===== src/rtl/linear_pkg.sv =====
// Constants and slot type shared by the linear-function stage and its result reorder buffer.
package linear_pkg;

    localparam int LIN_DW    = 16;
    localparam int LIN_IDW   = 4;
    localparam int LIN_DEPTH = 16;

    typedef struct packed {
        logic              valid;
        logic [LIN_DW-1:0] data;
    } lin_slot_t;

endpackage


===== src/rtl/reorder_timer.sv =====
// Head-wait counter: counts cycles the head slot is empty while entries are buffered.
// Pulses expire_o on the cycle the count reaches TIMEOUT, then restarts from zero.
module reorder_timer #(
    parameter int TIMEOUT = 64
) (
    input  logic clk,
    input  logic rst,
    input  logic count_i,
    input  logic clear_i,
    output logic expire_o
);

    localparam int CW = $clog2(TIMEOUT + 1);

    logic [CW-1:0] cnt_q, cnt_d;

    always_comb begin
        cnt_d    = cnt_q;
        expire_o = 1'b0;
        if (clear_i) begin
            cnt_d = '0;
        end else if (count_i) begin
            if (cnt_q == CW'(TIMEOUT - 1)) begin
                cnt_d    = '0;
                expire_o = 1'b1;
            end else begin
                cnt_d = cnt_q + 1'b1;
            end
        end
    end

    always_ff @(posedge clk or posedge rst) begin
        if (rst) cnt_q <= '0;
        else     cnt_q <= cnt_d;
    end

endmodule


===== src/rtl/linear_result_reorder.sv =====
// Tag-indexed reorder buffer releasing linear-function results strictly in tag order.
// Define REORDER_TIMEOUT_EN to let a stalled head be skipped after TIMEOUT cycles.
module linear_result_reorder
    import linear_pkg::*;
#(
    parameter int DW      = LIN_DW,
    parameter int IDW     = LIN_IDW,
    parameter int TIMEOUT = 64
) (
    input  logic           clk,
    input  logic           sysrst,
    input  logic           rvalid,
    input  logic [DW-1:0]  y,
    input  logic [IDW-1:0] oid,
    output logic           dout_valid,
    input  logic           dout_ready,
    output logic [DW-1:0]  dout_data,
    output logic [IDW-1:0] dout_id,
    output logic [IDW:0]   occupancy,
    output logic           err_overflow,
    output logic           err_skip
);

    localparam int DEPTH = 2**IDW;

    if (TIMEOUT < 1) begin : g_bad_timeout
        $error("TIMEOUT must be at least 1");
    end

    logic [DEPTH-1:0] valid_q, valid_d;
    logic [DW-1:0]    data_q [DEPTH];
    logic [IDW-1:0]   head_q, head_d;
    logic [IDW:0]     occ_q, occ_d;
    logic             dvalid_q, dvalid_d;
    logic [DW-1:0]    ddata_q, ddata_d;
    logic [IDW-1:0]   did_q, did_d;
    logic             ovf_q, ovf_d;
    logic             wr, ld, skip;

    // A write to an occupied slot is dropped; the head slot is never bypassed to the output.
    assign wr = rvalid && !valid_q[oid];
    assign ld = valid_q[head_q] && (!dvalid_q || dout_ready);

    always_comb begin
        valid_d = valid_q;
        if (ld) valid_d[head_q] = 1'b0;
        if (wr) valid_d[oid]    = 1'b1;

        head_d = head_q;
        if (ld || skip) head_d = head_q + 1'b1;

        occ_d = occ_q + (IDW+1)'(wr) - (IDW+1)'(ld);
        ovf_d = ovf_q | (rvalid && valid_q[oid]);

        dvalid_d = dvalid_q;
        ddata_d  = ddata_q;
        did_d    = did_q;
        if (ld) begin
            dvalid_d = 1'b1;
            ddata_d  = data_q[head_q];
            did_d    = head_q;
        end else if (dvalid_q && dout_ready) begin
            dvalid_d = 1'b0;
        end
    end

    always_ff @(posedge clk or posedge sysrst) begin
        if (sysrst) begin
            valid_q  <= '0;
            head_q   <= '0;
            occ_q    <= '0;
            ovf_q    <= 1'b0;
            dvalid_q <= 1'b0;
            ddata_q  <= '0;
            did_q    <= '0;
        end else begin
            valid_q  <= valid_d;
            head_q   <= head_d;
            occ_q    <= occ_d;
            ovf_q    <= ovf_d;
            dvalid_q <= dvalid_d;
            ddata_q  <= ddata_d;
            did_q    <= did_d;
        end
    end

    // Payload needs no reset: it is only read when the matching valid bit is set.
    always_ff @(posedge clk) begin
        if (wr) data_q[oid] <= y;
    end

`ifdef REORDER_TIMEOUT_EN
    logic expire;
    logic skip_q;

    reorder_timer #(.TIMEOUT(TIMEOUT)) u_timer (
        .clk      (clk),
        .rst      (sysrst),
        .count_i  (!valid_q[head_q] && (occ_q != '0)),
        .clear_i  (ld || (occ_q == '0)),
        .expire_o (expire)
    );

    // If the awaited head result lands on the expiry edge, keep it rather than skip it.
    assign skip = expire && !(wr && (oid == head_q));

    always_ff @(posedge clk or posedge sysrst) begin
        if (sysrst)    skip_q <= 1'b0;
        else if (skip) skip_q <= 1'b1;
    end

    assign err_skip = skip_q;
`else
    assign skip     = 1'b0;
    assign err_skip = 1'b0;
`endif

    assign dout_valid   = dvalid_q;
    assign dout_data    = ddata_q;
    assign dout_id      = did_q;
    assign occupancy    = occ_q;
    assign err_overflow = ovf_q;

endmodule


===== config.mk =====
export PLATFORM = ihp-sg13g2
export DESIGN_NAME = linear_result_reorder
export DESIGN_NICKNAME = d
export VERILOG_FILES = /design/src/rtl/linear_pkg.sv /design/src/rtl/reorder_timer.sv /design/src/rtl/linear_result_reorder.sv
export SDC_FILE = /design/constraint.sdc
export NUM_CORES = 1
export LEC_CHECK = 0
export ABC_CLOCK_PERIOD_IN_PS = 4200
export CAP_MARGIN = 20
export CORE_MARGIN = 20
export CORE_UTILIZATION = 45
export CTS_BUF_LIST = sg13g2_buf_8
export DETAILED_ROUTE_END_ITERATION = 10
export DONT_BUFFER_PORTS = 1
export GPL_ROUTABILITY_DRIVEN = 0
export GPL_TIMING_DRIVEN = 0
export SYNTH_ARGS = -nofsm -noshare
export SYNTH_HDL_FRONTEND = slang
export SYNTH_SLANG_ARGS = --single-unit

===== constraint.sdc =====
create_clock -name clk -period 4.2 [get_ports clk]
set_input_delay 0.84 -clock clk [delete_from_list [all_inputs] [get_ports clk]]
set_output_delay 0.84 -clock clk [all_outputs]
set_load 0.05 [all_outputs]

# Word-level counts from Yosys, hierarchy flattened
# Memory sizes are Yosys's and may differ from the RTL's. A register that Yosys moved wholly into a read port is not among the register bits.
# Cells that the tools add are included.
# totals
in_bits,24
regBits,31
ram_bits,256
output_inout_bits,28
n_memories,1
romBits,0
wordCells,42
latchBits,0
# classes
reduce_logical,10
div,0
n_addsub,3
eq_ne,0
n_mul,0
muxes,14
shifts,0
bitwise,4
order_cmp,4
# mem_list
memory,words,word_bits,read_ports,rd_ports_with_merged_regs,wr,line,text
data_q,16,16,1,1,1,linear_result_reorder.sv:31,logic [DW-1:0] data_q [DEPTH];
# op_table
operator,count
16-bit two-way mux,2
16-bit AND,1
16-bit NOT,1
16-bit bitwise OR,1
"4-bit by 5-bit < comparator with 1-bit output, second input constant",2
1-bit binary-select mux with 4-bit select,2
1-bit demux with 4-bit select,2
"4-bit by 1-bit >= comparator with 1-bit output, second input constant",2
1-bit two-way mux,8
1-bit logical AND,6
5-bit by 1-bit adder with 5-bit output,1
5-bit by 1-bit subtractor with 5-bit output,1
"4-bit by 1-bit adder with 4-bit output, second input constant",1
1-bit logical NOT,2
2-bit nonzero test,1
1-bit logical OR,1
1-bit bitwise OR,1

# Logic depth before layout (Yosys ltp)
# Gate-level depths: netlist of run 1.
# depth
ltp_word,9
ltp_mapped,10
ltp_nobuf,6

# Worst setup path after synthesis of run 1
# No wires, ideal clock.
# synth_path
kind,input to register
startpoint,input oid[1]
endpoint,memory data_q[3][10] (netlist bit)
t_arrival_ns,1.853
setup_slack_ns,2.224
cell_stages,8
t_required_ns,4.078
path_cell_list,buf_2 mux2_1 or3_1 buf_1 nor2_1 buf_2 buf_2 mux2_1
# synth_via
elab_chain_cells,6
# synth_rtl
item,line,text
"start, declared",linear_result_reorder.sv:14,"input logic [IDW-1:0] oid,"
1-bit binary-select mux with 4-bit select,linear_result_reorder.sv:41,assign wr = rvalid && !valid_q[oid];
1-bit two-way mux (implied by the code),linear_result_reorder.sv:41,
1-bit logical NOT,linear_result_reorder.sv:41,
1-bit logical AND,linear_result_reorder.sv:41,
1-bit two-way mux,linear_result_reorder.sv:89,if (wr) data_q[oid] <= y;
1-bit two-way mux (implied by the code),linear_result_reorder.sv:89,
"end, declared",linear_result_reorder.sv:31,
# Several ways; a longest one is shown, not always the timed one. The select of a mux whose other input is x is not followed.

# Final worst setup path of run 1
# layout_path
startpoint,input oid[0]
endpoint,memory data_q[15][7] (netlist bit)
# Same word-level chain as after synthesis.

==> impl_metrics.toml, run 1 <==
[status]
result_of_the_run = "finished clean"

[yosys]
postSynthCellCount = 900
synth_area_um2 = 25600
synthDominantCellAreaShare = 0.580
yosysWarningCount = 1
synth_seq_area_share = 0.580
yosys_register_bits = 303
avgSynthCellArea_um2 = 28.4
synth_area_leader_cell = "sg13g2_dfrbpq_1"
synth_top_area_cells = "sg13g2_dfrbpq_1 (58%), sg13g2_mux2_1 (21%), sg13g2_mux4_1 (13%), sg13g2_buf_1 (1.5%), sg13g2_buf_4 (0.85%)"
netlist-cell-type-count = 29

[timing]
hold_ws_ns = 0.316
finalWorstSetupSlack_ns = 1.67
finalHoldViolations = 0
finClkSkew_ns = 0.0100
timing_worst_slew_pin_value_ns = 0.573
fin_crit_ns = 2.53
drv_fanout = 0
timing.setup.tns_ns = 0
slew_violations = 0
slew-limit-headroom = 0.772
timing.fmax_mhz = 395
final_min_period_over_clock_period = 0.603
grt_setup_unrepaired = "false"
report.final.setup_viol = 0

[setup_path]
worst_path_largest_cell_delay_ns = 0.33
arrival_ns = 2.70
required_arrival_time_at_the_worst_endpoint_ns = 4.36
endpoint_kind = "flip-flop"
worst_path_dominant_cell_family = "buffers and inverters"
slowest_stage = "sg13g2_buf_1"
critPathLaunchType = "input port"
critical_path.cell_chain = "buf_8 > buf_1 > mux2_1 > mux2_1 > nand3b_1 > nor2_1 > buf_2 > buf_8 > buf_1 > mux2_1"
crit_buf_inv = 5
crit_path_max_fanout = 8
path_common_cell = "sg13g2_mux2_1"
critical_path_class = "in -> reg"

[power_and_ir_drop]
power.leakage_nw = 1860
p_per_area_nw_per_um2 = 372
vdd.ir_drop.worst_mv = 4.06

[floorplan]
pin_count = 52
number_of_well_taps = 0
die_width_um = 279
core_area_um2 = 55800
std_cell_rows = 62
die_area_um2 = 77600
initial_utilization = 0.459
die_y_um = 279

[route]
num_vias = 7926
detail_route.vias_per_cell = 6.24
drt-wirelength-per-cell_um = 39.4
drt_pre_antenna_iters = 4
antenna_left = 0
routed_wl_mm = 50.1
drt_drc_violations_left = 0
drtIter0Drc = 307

[cells_and_area]
number_of_inserted_diodes = 0
fin_area_um2 = 29100
nets = 1293
area.growth.synth_to_final_pct = 13.6
seq_area_um2 = 14800
multi_input_area_um2 = 9660
drive_above_1_share = 0.0787
final.fill_count = 2880
final-instance-count-excl-fill = 1270

[global_route]
grt_overflow = 0
grt_max_degree = 9
globalRouteTotalUtil = 0.0851
first_pass_grt_wire_length_mm = 72.5
antenna_violations_before_repair = 0
first_global_vias = 8653

[clocking]
cts_inserted_buffers = 47
cts.sink_count = 303
clk_pin_slew_worst_paths_ns = 0.03
worstSkewPairLatency_ns = 0.29
cts_hold_buf = 0
cts_setup_buffers = 0
cts_max_level = 3
tritoncts = "done"
cts_repair_resize_count = 0
clk_root_buffer_cell = "sg13g2_buf_8"
clock_path_buffers = 3

[placement]
io_buffers = 0
detailed_place_hpwl_mm = 37.2
dp_worst_setup_slack_ns = 1.36
placement.cell_area_um2 = 27900
placed_cells = 1220

[worst_hold_path]
timing.hold.worst.class = "reg -> reg"

[flow_run]
max-cap-violations = 0
registers in the layout, summed over array words and instances, names as in the netlist:
| register | count |
|---|---|
| data_q | 256 |
| dout_data | 16 |
| valid_q | 16 |
| occupancy | 5 |
| dout_id | 4 |
| head_q | 4 |
| dout_valid | 1 |
| err_overflow | 1 |
worst reg2reg max path, stage delays in order, from the launching register on:
cell and delay, ns:
sg13g2_dfrbpq_1 0.19, sg13g2_buf_8 0.09, sg13g2_buf_16 0.07, sg13g2_buf_1 0.19
sg13g2_mux2_1 0.21, sg13g2_mux4_1 0.23, sg13g2_a22oi_1 0.11, sg13g2_buf_4 0.15
sg13g2_buf_8 0.08, sg13g2_buf_1 0.20, sg13g2_buf_4 0.19, sg13g2_buf_1 0.35
sg13g2_mux2_1 0.25
placed cells by master, fill, tap and decap left out:
master	instances
sg13g2_a22oi_1	2
sg13g2_or2_1	3
sg13g2_nand3b_1	5
sg13g2_buf_8	57
sg13g2_inv_1	10
sg13g2_nand2b_1	13
sg13g2_tielo	1
sg13g2_buf_2	22
sg13g2_nor3_2	5
sg13g2_and2_1	3
sg13g2_nand4_1	1
sg13g2_or3_1	1
sg13g2_buf_4	15
sg13g2_xnor2_1	3
sg13g2_nand3_1	4
sg13g2_tiehi	256
sg13g2_buf_16	1
sg13g2_or4_1	4
sg13g2_mux2_1	294
sg13g2_a21o_1	14
sg13g2_nor3_1	1
sg13g2_nor2b_1	7
sg13g2_nand2_1	13
sg13g2_mux4_1	84
sg13g2_buf_1	117
sg13g2_dfrbpq_1	303
sg13g2_nor2_1	14
sg13g2_xor2_1	5
sg13g2_o21ai_1	12
power breakdown:
part | total [mW] | internal, mW | switching (mW)
combinational | 3.05 | 1.88 | 1.17
sequential | 6.19 | 5.58 | 0.612
clock | 1.59 | 0.861 | 0.726
routing by layer:
layer	share of wire	vias to the layer above	global-route usage	routed length (um)
Metal4	0.0071	0	0	356
Metal3	0.47	60	0.145	23600
Metal1	-	4119	-	-
Metal2	0.52	3747	0.201	26100
Metal5	0	-	0	0
cells in the mapped netlist:
cell               n
sg13g2_nor2b_1     7
sg13g2_nand2_1    13
sg13g2_or3_1       1
sg13g2_a21o_1     14
sg13g2_xnor2_1     3
sg13g2_or2_1       3
sg13g2_tiehi       1
sg13g2_xor2_1      5
sg13g2_o21ai_1    12
sg13g2_buf_2      22
sg13g2_nand3_1     4
sg13g2_buf_1      52
sg13g2_nor3_2      5
sg13g2_mux4_1     84
sg13g2_nor2_1     14
sg13g2_nor3_1      1
sg13g2_buf_8       8
sg13g2_and2_1      3
sg13g2_nand2b_1   13
sg13g2_or4_1       4
sg13g2_nand4_1     1
sg13g2_mux2_1    294
sg13g2_a22oi_1     2
sg13g2_buf_4      15
sg13g2_dfrbpq_1  303
sg13g2_inv_1       9
sg13g2_tielo       1
sg13g2_buf_16      1
sg13g2_nand3b_1    5
metrics by stage:
step | total power, mW | utilization
6_report | 10.8 | 0.521
2_1_floorplan | 8.46 | -
3_3_place_gp | 9.16 | 0.492
5_1_grt | 11.3 | 0.521
4_1_cts | 10.9 | 0.521
3_5_place_dp | 9.29 | 0.500
cell type report:
cell class / count / area share
plain buffers: 98 / 0.0354
clock buffers: 49 / 0.0397
clock inverters: 1 / 0.000187
inverters: 9 / 0.00168
multi-input cells: 488 / 0.332
flip-flops and latches: 303 / 0.510
tie cells: 257 / 0.0641
repair buffers: 65 / 0.0162
final timing paths:
check / start / endpoint / slack (ns) / cells past startpoint
worst max register to register: head_q[1] / dout_data[10] / 1.77 / 12
worst min-delay path: data_q[7][10] / data_q[7][10] / 0.32 / 1
min in group asynchronous: sysrst / dout_data[3] / 0.79 / 1
max in group asynchronous: sysrst / valid_q[15] / 2.26 / 5
worst min register to register: data_q[7][10] / data_q[7][10] / 0.32 / 1
worst max-delay path: oid[0] / data_q[15][7] / 1.67 / 10
cells by family after synthesis:
family	after synthesis	share of synthesized area
xor gates and xnor gates	8	0.00454
DFF	303	0.580
other	2	0.000567
buffers and inverters	107	0.0421
muxes	378	0.333
and+or+nand+nor	74	0.0275
AOI/OAI and AO/OA	28	0.0120
No activity file was read; power rests on OpenSTA's default activity.
==> inputs of run 2 (changes only) <==
--- a/config.mk
+++ b/config.mk
@@ -5,7 +5,8 @@
 export SDC_FILE = /design/constraint.sdc
 export NUM_CORES = 1
 export LEC_CHECK = 0
-export ABC_CLOCK_PERIOD_IN_PS = 4200
+export ABC_AREA = 1
+export ABC_CLOCK_PERIOD_IN_PS = 2250
 export CAP_MARGIN = 20
 export CORE_MARGIN = 20
 export CORE_UTILIZATION = 45
==> constraint.sdc (replaced) <==
create_clock -name clk -period 2.25 [get_ports clk]
set_input_delay 0.45 -clock clk [delete_from_list [all_inputs] [get_ports clk]]
set_output_delay 0.45 -clock clk [all_outputs]
set_load 0.05 [all_outputs]
==> run 2 against run 1 <==
Effect of this change:
- global-route usage up 3.2 points
- clock-buffer cell count unchanged
- sequential share of layout area up 1.3 points
- clock skew up 0.0028 ns
- hold slack worse by 0.028 ns
- synthesized area down 5.0%
- die area down 4.3%
==> impl_metrics.toml, run 2 <==
[cells_and_area]
final-instance-count-excl-fill = 1818
nets = 1841
max_flop_register = "data_q"
mostFrequentLayoutCells = "sg13g2_nand2_1 (331), sg13g2_dfrbpq_1 (303), sg13g2_o21ai_1 (277)"
layout.cells.most_common = "sg13g2_nand2_1"
finalCoreUtilization = 0.539
number_of_inserted_diodes = 0
fin_area_um2 = 28400
largest_register_ff_count = 256
area.growth.synth_to_final_pct = 16.6
drive_above_1_share = 0.0935

[power_and_ir_drop]
vdd.ir_drop.worst_mv = 23.2
p_int_mw = 13.1
seq_power_share = 0.598
power.share.clock = 0.161
switching_power_mw = 5.64
swShare = 0.301
power.leakage_nw = 1640
p_per_area_nw_per_um2 = 661
totalPowerFinal_mw = 18.8
power_frac_comb = 0.242

[floorplan]
std_cell_rows = 60
pin_count = 52
initial_utilization = 0.463
die_area_um2 = 74200
core_area_um2 = 52600
die_y_um = 272
die_width_um = 272
number_of_well_taps = 0

[setup_path]
endpoint_kind = "flip-flop"
crit_path_max_fanout = 8
arrival_ns = 2.31
critPathLaunchType = "flip-flop"
required_arrival_time_at_the_worst_endpoint_ns = 2.41
critical_path_class = "reg -> reg"
r2r_end = "dout_data[14]"
timing.reg2reg.worst_path_depth = 12
worst_r2r_startpoint = "head_q[1]"
reg2reg_setup_slack_ns = 0.10

[global_route]
antenna_violations_before_repair = 0
globalRouteTotalUtil = 0.117
grt_max_degree = 9
grt_overflow = 0
first_pass_grt_wire_length_mm = 94.8
first_global_vias = 11568

[yosys]
yosys_register_bits = 303
yosysWarningCount = 1
synth_area_leader_cell = "sg13g2_dfrbpq_1"
synth_seq_area_share = 0.610
synth.most_common_cell = "sg13g2_nand2_1"
avgSynthCellArea_um2 = 17.5
netlist_top_cells_count = "sg13g2_nand2_1 (331), sg13g2_dfrbpq_1 (303), sg13g2_o21ai_1 (277), sg13g2_a22oi_1 (128), sg13g2_a21oi_1 (81)"
synth_top_flop_cell = "sg13g2_dfrbpq_1"
synth_area_um2 = 24300
synthDominantCellAreaShare = 0.610
synth_top_area_cells = "sg13g2_dfrbpq_1 (61%), sg13g2_o21ai_1 (10%), sg13g2_nand2_1 (9.9%), sg13g2_a22oi_1 (5.7%), sg13g2_a21oi_1 (3.0%)"
postSynthCellCount = 1393
netlist-cell-type-count = 26

[placement]
dp_worst_setup_slack_ns = -0.259
placement.cell_area_um2 = 27000
io_buffers = 0
placed_cells = 1763
detailed_place_hpwl_mm = 52.5

[clocking]
cts_max_level = 3
clk_root_buffer_cell = "sg13g2_buf_8"
worstSkewPairLatency_ns = 0.30
clock_path_buffers = 3
tritoncts = "done"
clk_pin_slew_worst_paths_ns = 0.04
cts_inserted_buffers = 47
cts.sink_count = 303

[worst_hold_path]
worstHoldStart = "rvalid"
hold_end = "err_overflow"
timing.hold.worst.class = "in -> reg"
worst_hold_path.num_cells = 1

[route]
num_vias = 11702
drt_pre_antenna_iters = 4
drtIter0Drc = 891
antenna_left = 0
drt_drc_violations_left = 0
detail_route.vias_per_cell = 6.44
routed_wl_mm = 66.4
drt-wirelength-per-cell_um = 36.5

[timing]
fin_crit_ns = 2.15
timing.fmax_mhz = 465
slew-limit-headroom = 0.836
hold_ws_ns = 0.289
finalHoldViolations = 0
final_min_period_over_clock_period = 0.955
report.final.setup_viol = 0
drv_fanout = 0
timing.setup.tns_ns = 0
timing_worst_slew_pin_value_ns = 0.411
slew_violations = 0
finClkSkew_ns = 0.0128
finalWorstSetupSlack_ns = 0.101
grt_setup_unrepaired = "false"

[status]
result_of_the_run = "finished clean"

[flow_run]
max-cap-violations = 0
[run 2: cell count changes after synthesis, sizes merged, moves of 11 or more]
cell,previous run,this run
a22oi,2,128
nand2,13,348
o21ai,12,277
a21o,14,2
nand3,4,15
nor2,14,50
nand2b,13,0
mux4,84,0
buf,98,111
mux2,294,0
a21oi,0,81
inv,9,41
nor4,0,17
[run 2: what timing repair did]
item                       in CTS  in global routing
hold buffers                    0                  0
setup endpoints to repair      16                 65
hold endpoints to repair        0                  0
setup buffers                   0                  5
gates resized for setup        16                 18
pin swaps                       0                  1
[run 2: cell type report]
| class | instances | area, um^2 |
|---|---|---|
| Multi-Input combinational cell | 936 | 8270 |
| Sequential cell | 303 | 14800 |
| Clock buffer | 49 | 1160 |
| Clock inverter | 1 | 5.44 |
| Timing Repair Buffer | 120 | 947 |
| Buffer | 111 | 1030 |
| Fill cell | 2970 | 24200 |
| Tie cell | 257 | 1870 |
| Inverter | 41 | 240 |
[run 2: cells by family after synthesis]
logic type | count (synthesis) | share of synthesized area
AOI/OAI and AO/OA | 488 | 0.192
and+or+nand+nor | 439 | 0.140
DFF | 303 | 0.610
buffers and inverters | 152 | 0.0522
xor gates and xnor gates | 9 | 0.00537
other | 2 | 0.000597
[run 2: critical path: stages, from the launching register on]
cell	delay (ns)
sg13g2_dfrbpq_1	0.18
sg13g2_buf_4	0.08
sg13g2_buf_1	0.16
sg13g2_inv_2	0.08
sg13g2_nor2_2	0.14
sg13g2_buf_1	0.18
sg13g2_buf_2	0.20
sg13g2_buf_1	0.23
sg13g2_buf_4	0.22
sg13g2_a22oi_1	0.08
sg13g2_a21oi_1	0.24
sg13g2_nor4_2	0.13
sg13g2_a21oi_1	0.08
[run 2: per-layer routing]
layer	wire length [um]	vias to the layer above	global-route usage
Metal1	-	5647	-
Metal2	31200	5538	0.278
Metal3	30700	506	0.194
Metal4	4410	11	0.00432
Metal5	60	-	0
[run 2: worst max-delay path by stage]
| stage | start | end | slack, ns | cells past startpoint |
|---|---|---|---|---|
| after floorplan | oid[0] | data_q[11][10] | 0.68 | 14 |
| after global placement | oid[1] | data_q[3][10] | 0.21 | 15 |
| after detailed placement | oid[1] | data_q[15][10] | -0.26 | 15 |
| after CTS | head_q[0] | dout_data[6] | 0.005 | 11 |
| after global routing | oid[1] | data_q[1][11] | 0.006 | 15 |
| final | head_q[1] | dout_data[14] | 0.10 | 12 |
[run 2: power by group through the flow]
stage / clock network (mW) / registers, mW / logic (mW)
after global routing: 3.17 / 11.3 / 4.96
after CTS: 2.98 / 11.2 / 4.36
after detailed placement: 0 / 11.3 / 4.30
after global placement: 0 / 11.2 / 3.79
final: 3.01 / 11.2 / 4.53
after floorplan: 0 / 11.0 / 2.51
==> inputs of run 3 (changes only) <==
--- a/config.mk
+++ b/config.mk
@@ -6,8 +6,7 @@
 export NUM_CORES = 1
 export LEC_CHECK = 0
 export ABC_AREA = 1
-export ABC_CLOCK_PERIOD_IN_PS = 2250
-export CAP_MARGIN = 20
+export ABC_CLOCK_PERIOD_IN_PS = 2190
 export CORE_MARGIN = 20
 export CORE_UTILIZATION = 45
 export CTS_BUF_LIST = sg13g2_buf_8
==> constraint.sdc (replaced) <==
create_clock -name clk -period 2.19 [get_ports clk]
set_input_delay 0.438 -clock clk [delete_from_list [all_inputs] [get_ports clk]]
set_output_delay 0.438 -clock clk [all_outputs]
set_load 0.05 [all_outputs]
==> run 3 against run 2 <==
Effect of this change:
- sequential share of layout area down 0.22 points
- register-to-register slack about the same
- cell area up 0.42%
- combinational power up 4.6%
- flip-flop and latch count unchanged
- clock skew down 0.0027 ns
- critical path type unchanged
- largest cell class unchanged
==> impl_metrics.toml, run 3 (synthesized netlist as in run 2, its figures left out) <==
[timing]
finClkSkew_ns = 0.0101
timing_worst_slew_pin_value_ns = 0.456
fin_crit_ns = 2.10
slew_violations = 0
finalHoldViolations = 0
slew-limit-headroom = 0.818
report.final.setup_viol = 0
timing.fmax_mhz = 477
drv_fanout = 0
final_min_period_over_clock_period = 0.958

[setup_path]
arrival_ns = 2.25
worst_path_largest_cell_delay_ns = 0.30
reg2reg_setup_slack_ns = 0.09
r2r_end = "dout_data[1]"
timing.reg2reg.worst_path_depth = 11
critical_path.cell_chain = "buf_4 > buf_1 > nand2_1 > inv_2 > buf_2 > buf_1 > buf_1 > a22oi_1 > a21oi_1 > nor4_1 > a21oi_1"
crit_buf_inv = 6
critPathLaunchType = "flip-flop"
required_arrival_time_at_the_worst_endpoint_ns = 2.35
path_common_cell = "sg13g2_buf_1"
endpoint_kind = "flip-flop"
worst_r2r_startpoint = "head_q[1]"
worst_path_dominant_cell_family = "buffers and inverters"
critical_path_class = "reg -> reg"
crit_path_max_fanout = 8
slowest_stage = "sg13g2_buf_1"

[route]
detail_route.vias_per_cell = 6.42
drtIter0Drc = 875
drt_pre_antenna_iters = 4
drt_drc_violations_left = 0
num_vias = 11704
antenna_left = 0
routed_wl_mm = 66.7
drt-wirelength-per-cell_um = 36.6

[cells_and_area]
number_of_inserted_diodes = 0
largest_register_ff_count = 256
area.growth.synth_to_final_pct = 17.1
nets = 1845
drive_above_1_share = 0.101
mostFrequentLayoutCells = "sg13g2_nand2_1 (331), sg13g2_dfrbpq_1 (303), sg13g2_o21ai_1 (277)"
final-instance-count-excl-fill = 1822
layout.cells.most_common = "sg13g2_nand2_1"
max_flop_register = "data_q"
fin_area_um2 = 28500

[global_route]
antenna_violations_before_repair = 0
first_global_vias = 11570
grt_max_degree = 9
first_pass_grt_wire_length_mm = 94.8
grt_overflow = 0
globalRouteTotalUtil = 0.117

[floorplan]
die_area_um2 = 74200
die_width_um = 272
die_y_um = 272
initial_utilization = 0.463
core_area_um2 = 52600
std_cell_rows = 60
pin_count = 52
number_of_well_taps = 0

[worst_hold_path]
worstHoldStart = "rvalid"
timing.hold.worst.class = "in -> reg"
worst_hold_path.num_cells = 1
hold_end = "err_overflow"

[clocking]
worstSkewPairLatency_ns = 0.29
cts_inserted_buffers = 47
clk_root_buffer_cell = "sg13g2_buf_8"
cts.sink_count = 303
clk_pin_slew_worst_paths_ns = 0.04
cts_hold_buf = 0
cts_max_level = 3
clock_path_buffers = 3
tritoncts = "done"

[power_and_ir_drop]
power.leakage_nw = 1630
vdd.ir_drop.worst_mv = 23.8
p_per_area_nw_per_um2 = 679

[status]
result_of_the_run = "finished clean"

[placement]
detailed_place_hpwl_mm = 52.5
placed_cells = 1763
placement.cell_area_um2 = 27000
io_buffers = 0

[flow_run]
max-cap-violations = 0
[run 3: power by group]
group          total [mW]  internal [mW]  switching (mW)
Clock                3.08           1.65            1.43
Combinational        4.74           1.51            3.23
Sequential           11.5           10.3            1.17
Total                19.3           13.5            5.83
[run 3: worst max path at each step]
stage | startpoint | to | slack, ns | cells past startpoint
floorplan | oid[0] | data_q[11][10] | 0.64 | 14
global placement | oid[1] | data_q[3][10] | 0.17 | 15
detailed placement | oid[1] | data_q[15][10] | -0.31 | 15
CTS | head_q[0] | dout_data[8] | 0.005 | 12
global route | head_q[1] | dout_data[7] | -0.02 | 12
finish | head_q[1] | dout_data[1] | 0.09 | 11
[run 3: area by class of cell]
cell class,count,area (um^2)
tie cells,257,1870
inverters,41,240
repair buffers,124,1000
clock buffers,49,1160
clock inverters,1,5.44
fillers,2962,24100
multi-input cells,936,8330
flip-flops and latches,303,14800
plain buffers,111,1040
[run 3: stage by stage]
stage                     total power, mW  utilization  TNS (ns)  hold slack [ns]  worst slack (ns)
after floorplan                      13.9            -         0            0.268             0.635
after global placement               15.4        0.498         0            0.277             0.165
after detailed placement             16.0        0.514    -33.96            0.281            -0.307
after CTS                            19.1        0.537         0            0.256           0.00541
after global routing                 20.1        0.542   -0.0180            0.238           -0.0180
final                                19.3        0.542         0            0.282            0.0927
[run 3: repair_timing]
| item | CTS | global route |
|---|---|---|
| gates cloned | 0 | 0 |
| setup endpoints to repair | 23 | 98 |
| endpoints found under the hold margin | 0 | 0 |
| gates resized for setup | 20 | 27 |
| pin swaps | 0 | 1 |
| setup buffers | 0 | 9 |
[run 3: metal layers]
metal,vias up,routed length (um),GRT usage
Metal1,5645,-,-
Metal2,5556,31600,0.278
Metal3,496,30700,0.194
Metal4,7,4370,0.00443
Metal5,-,65,0
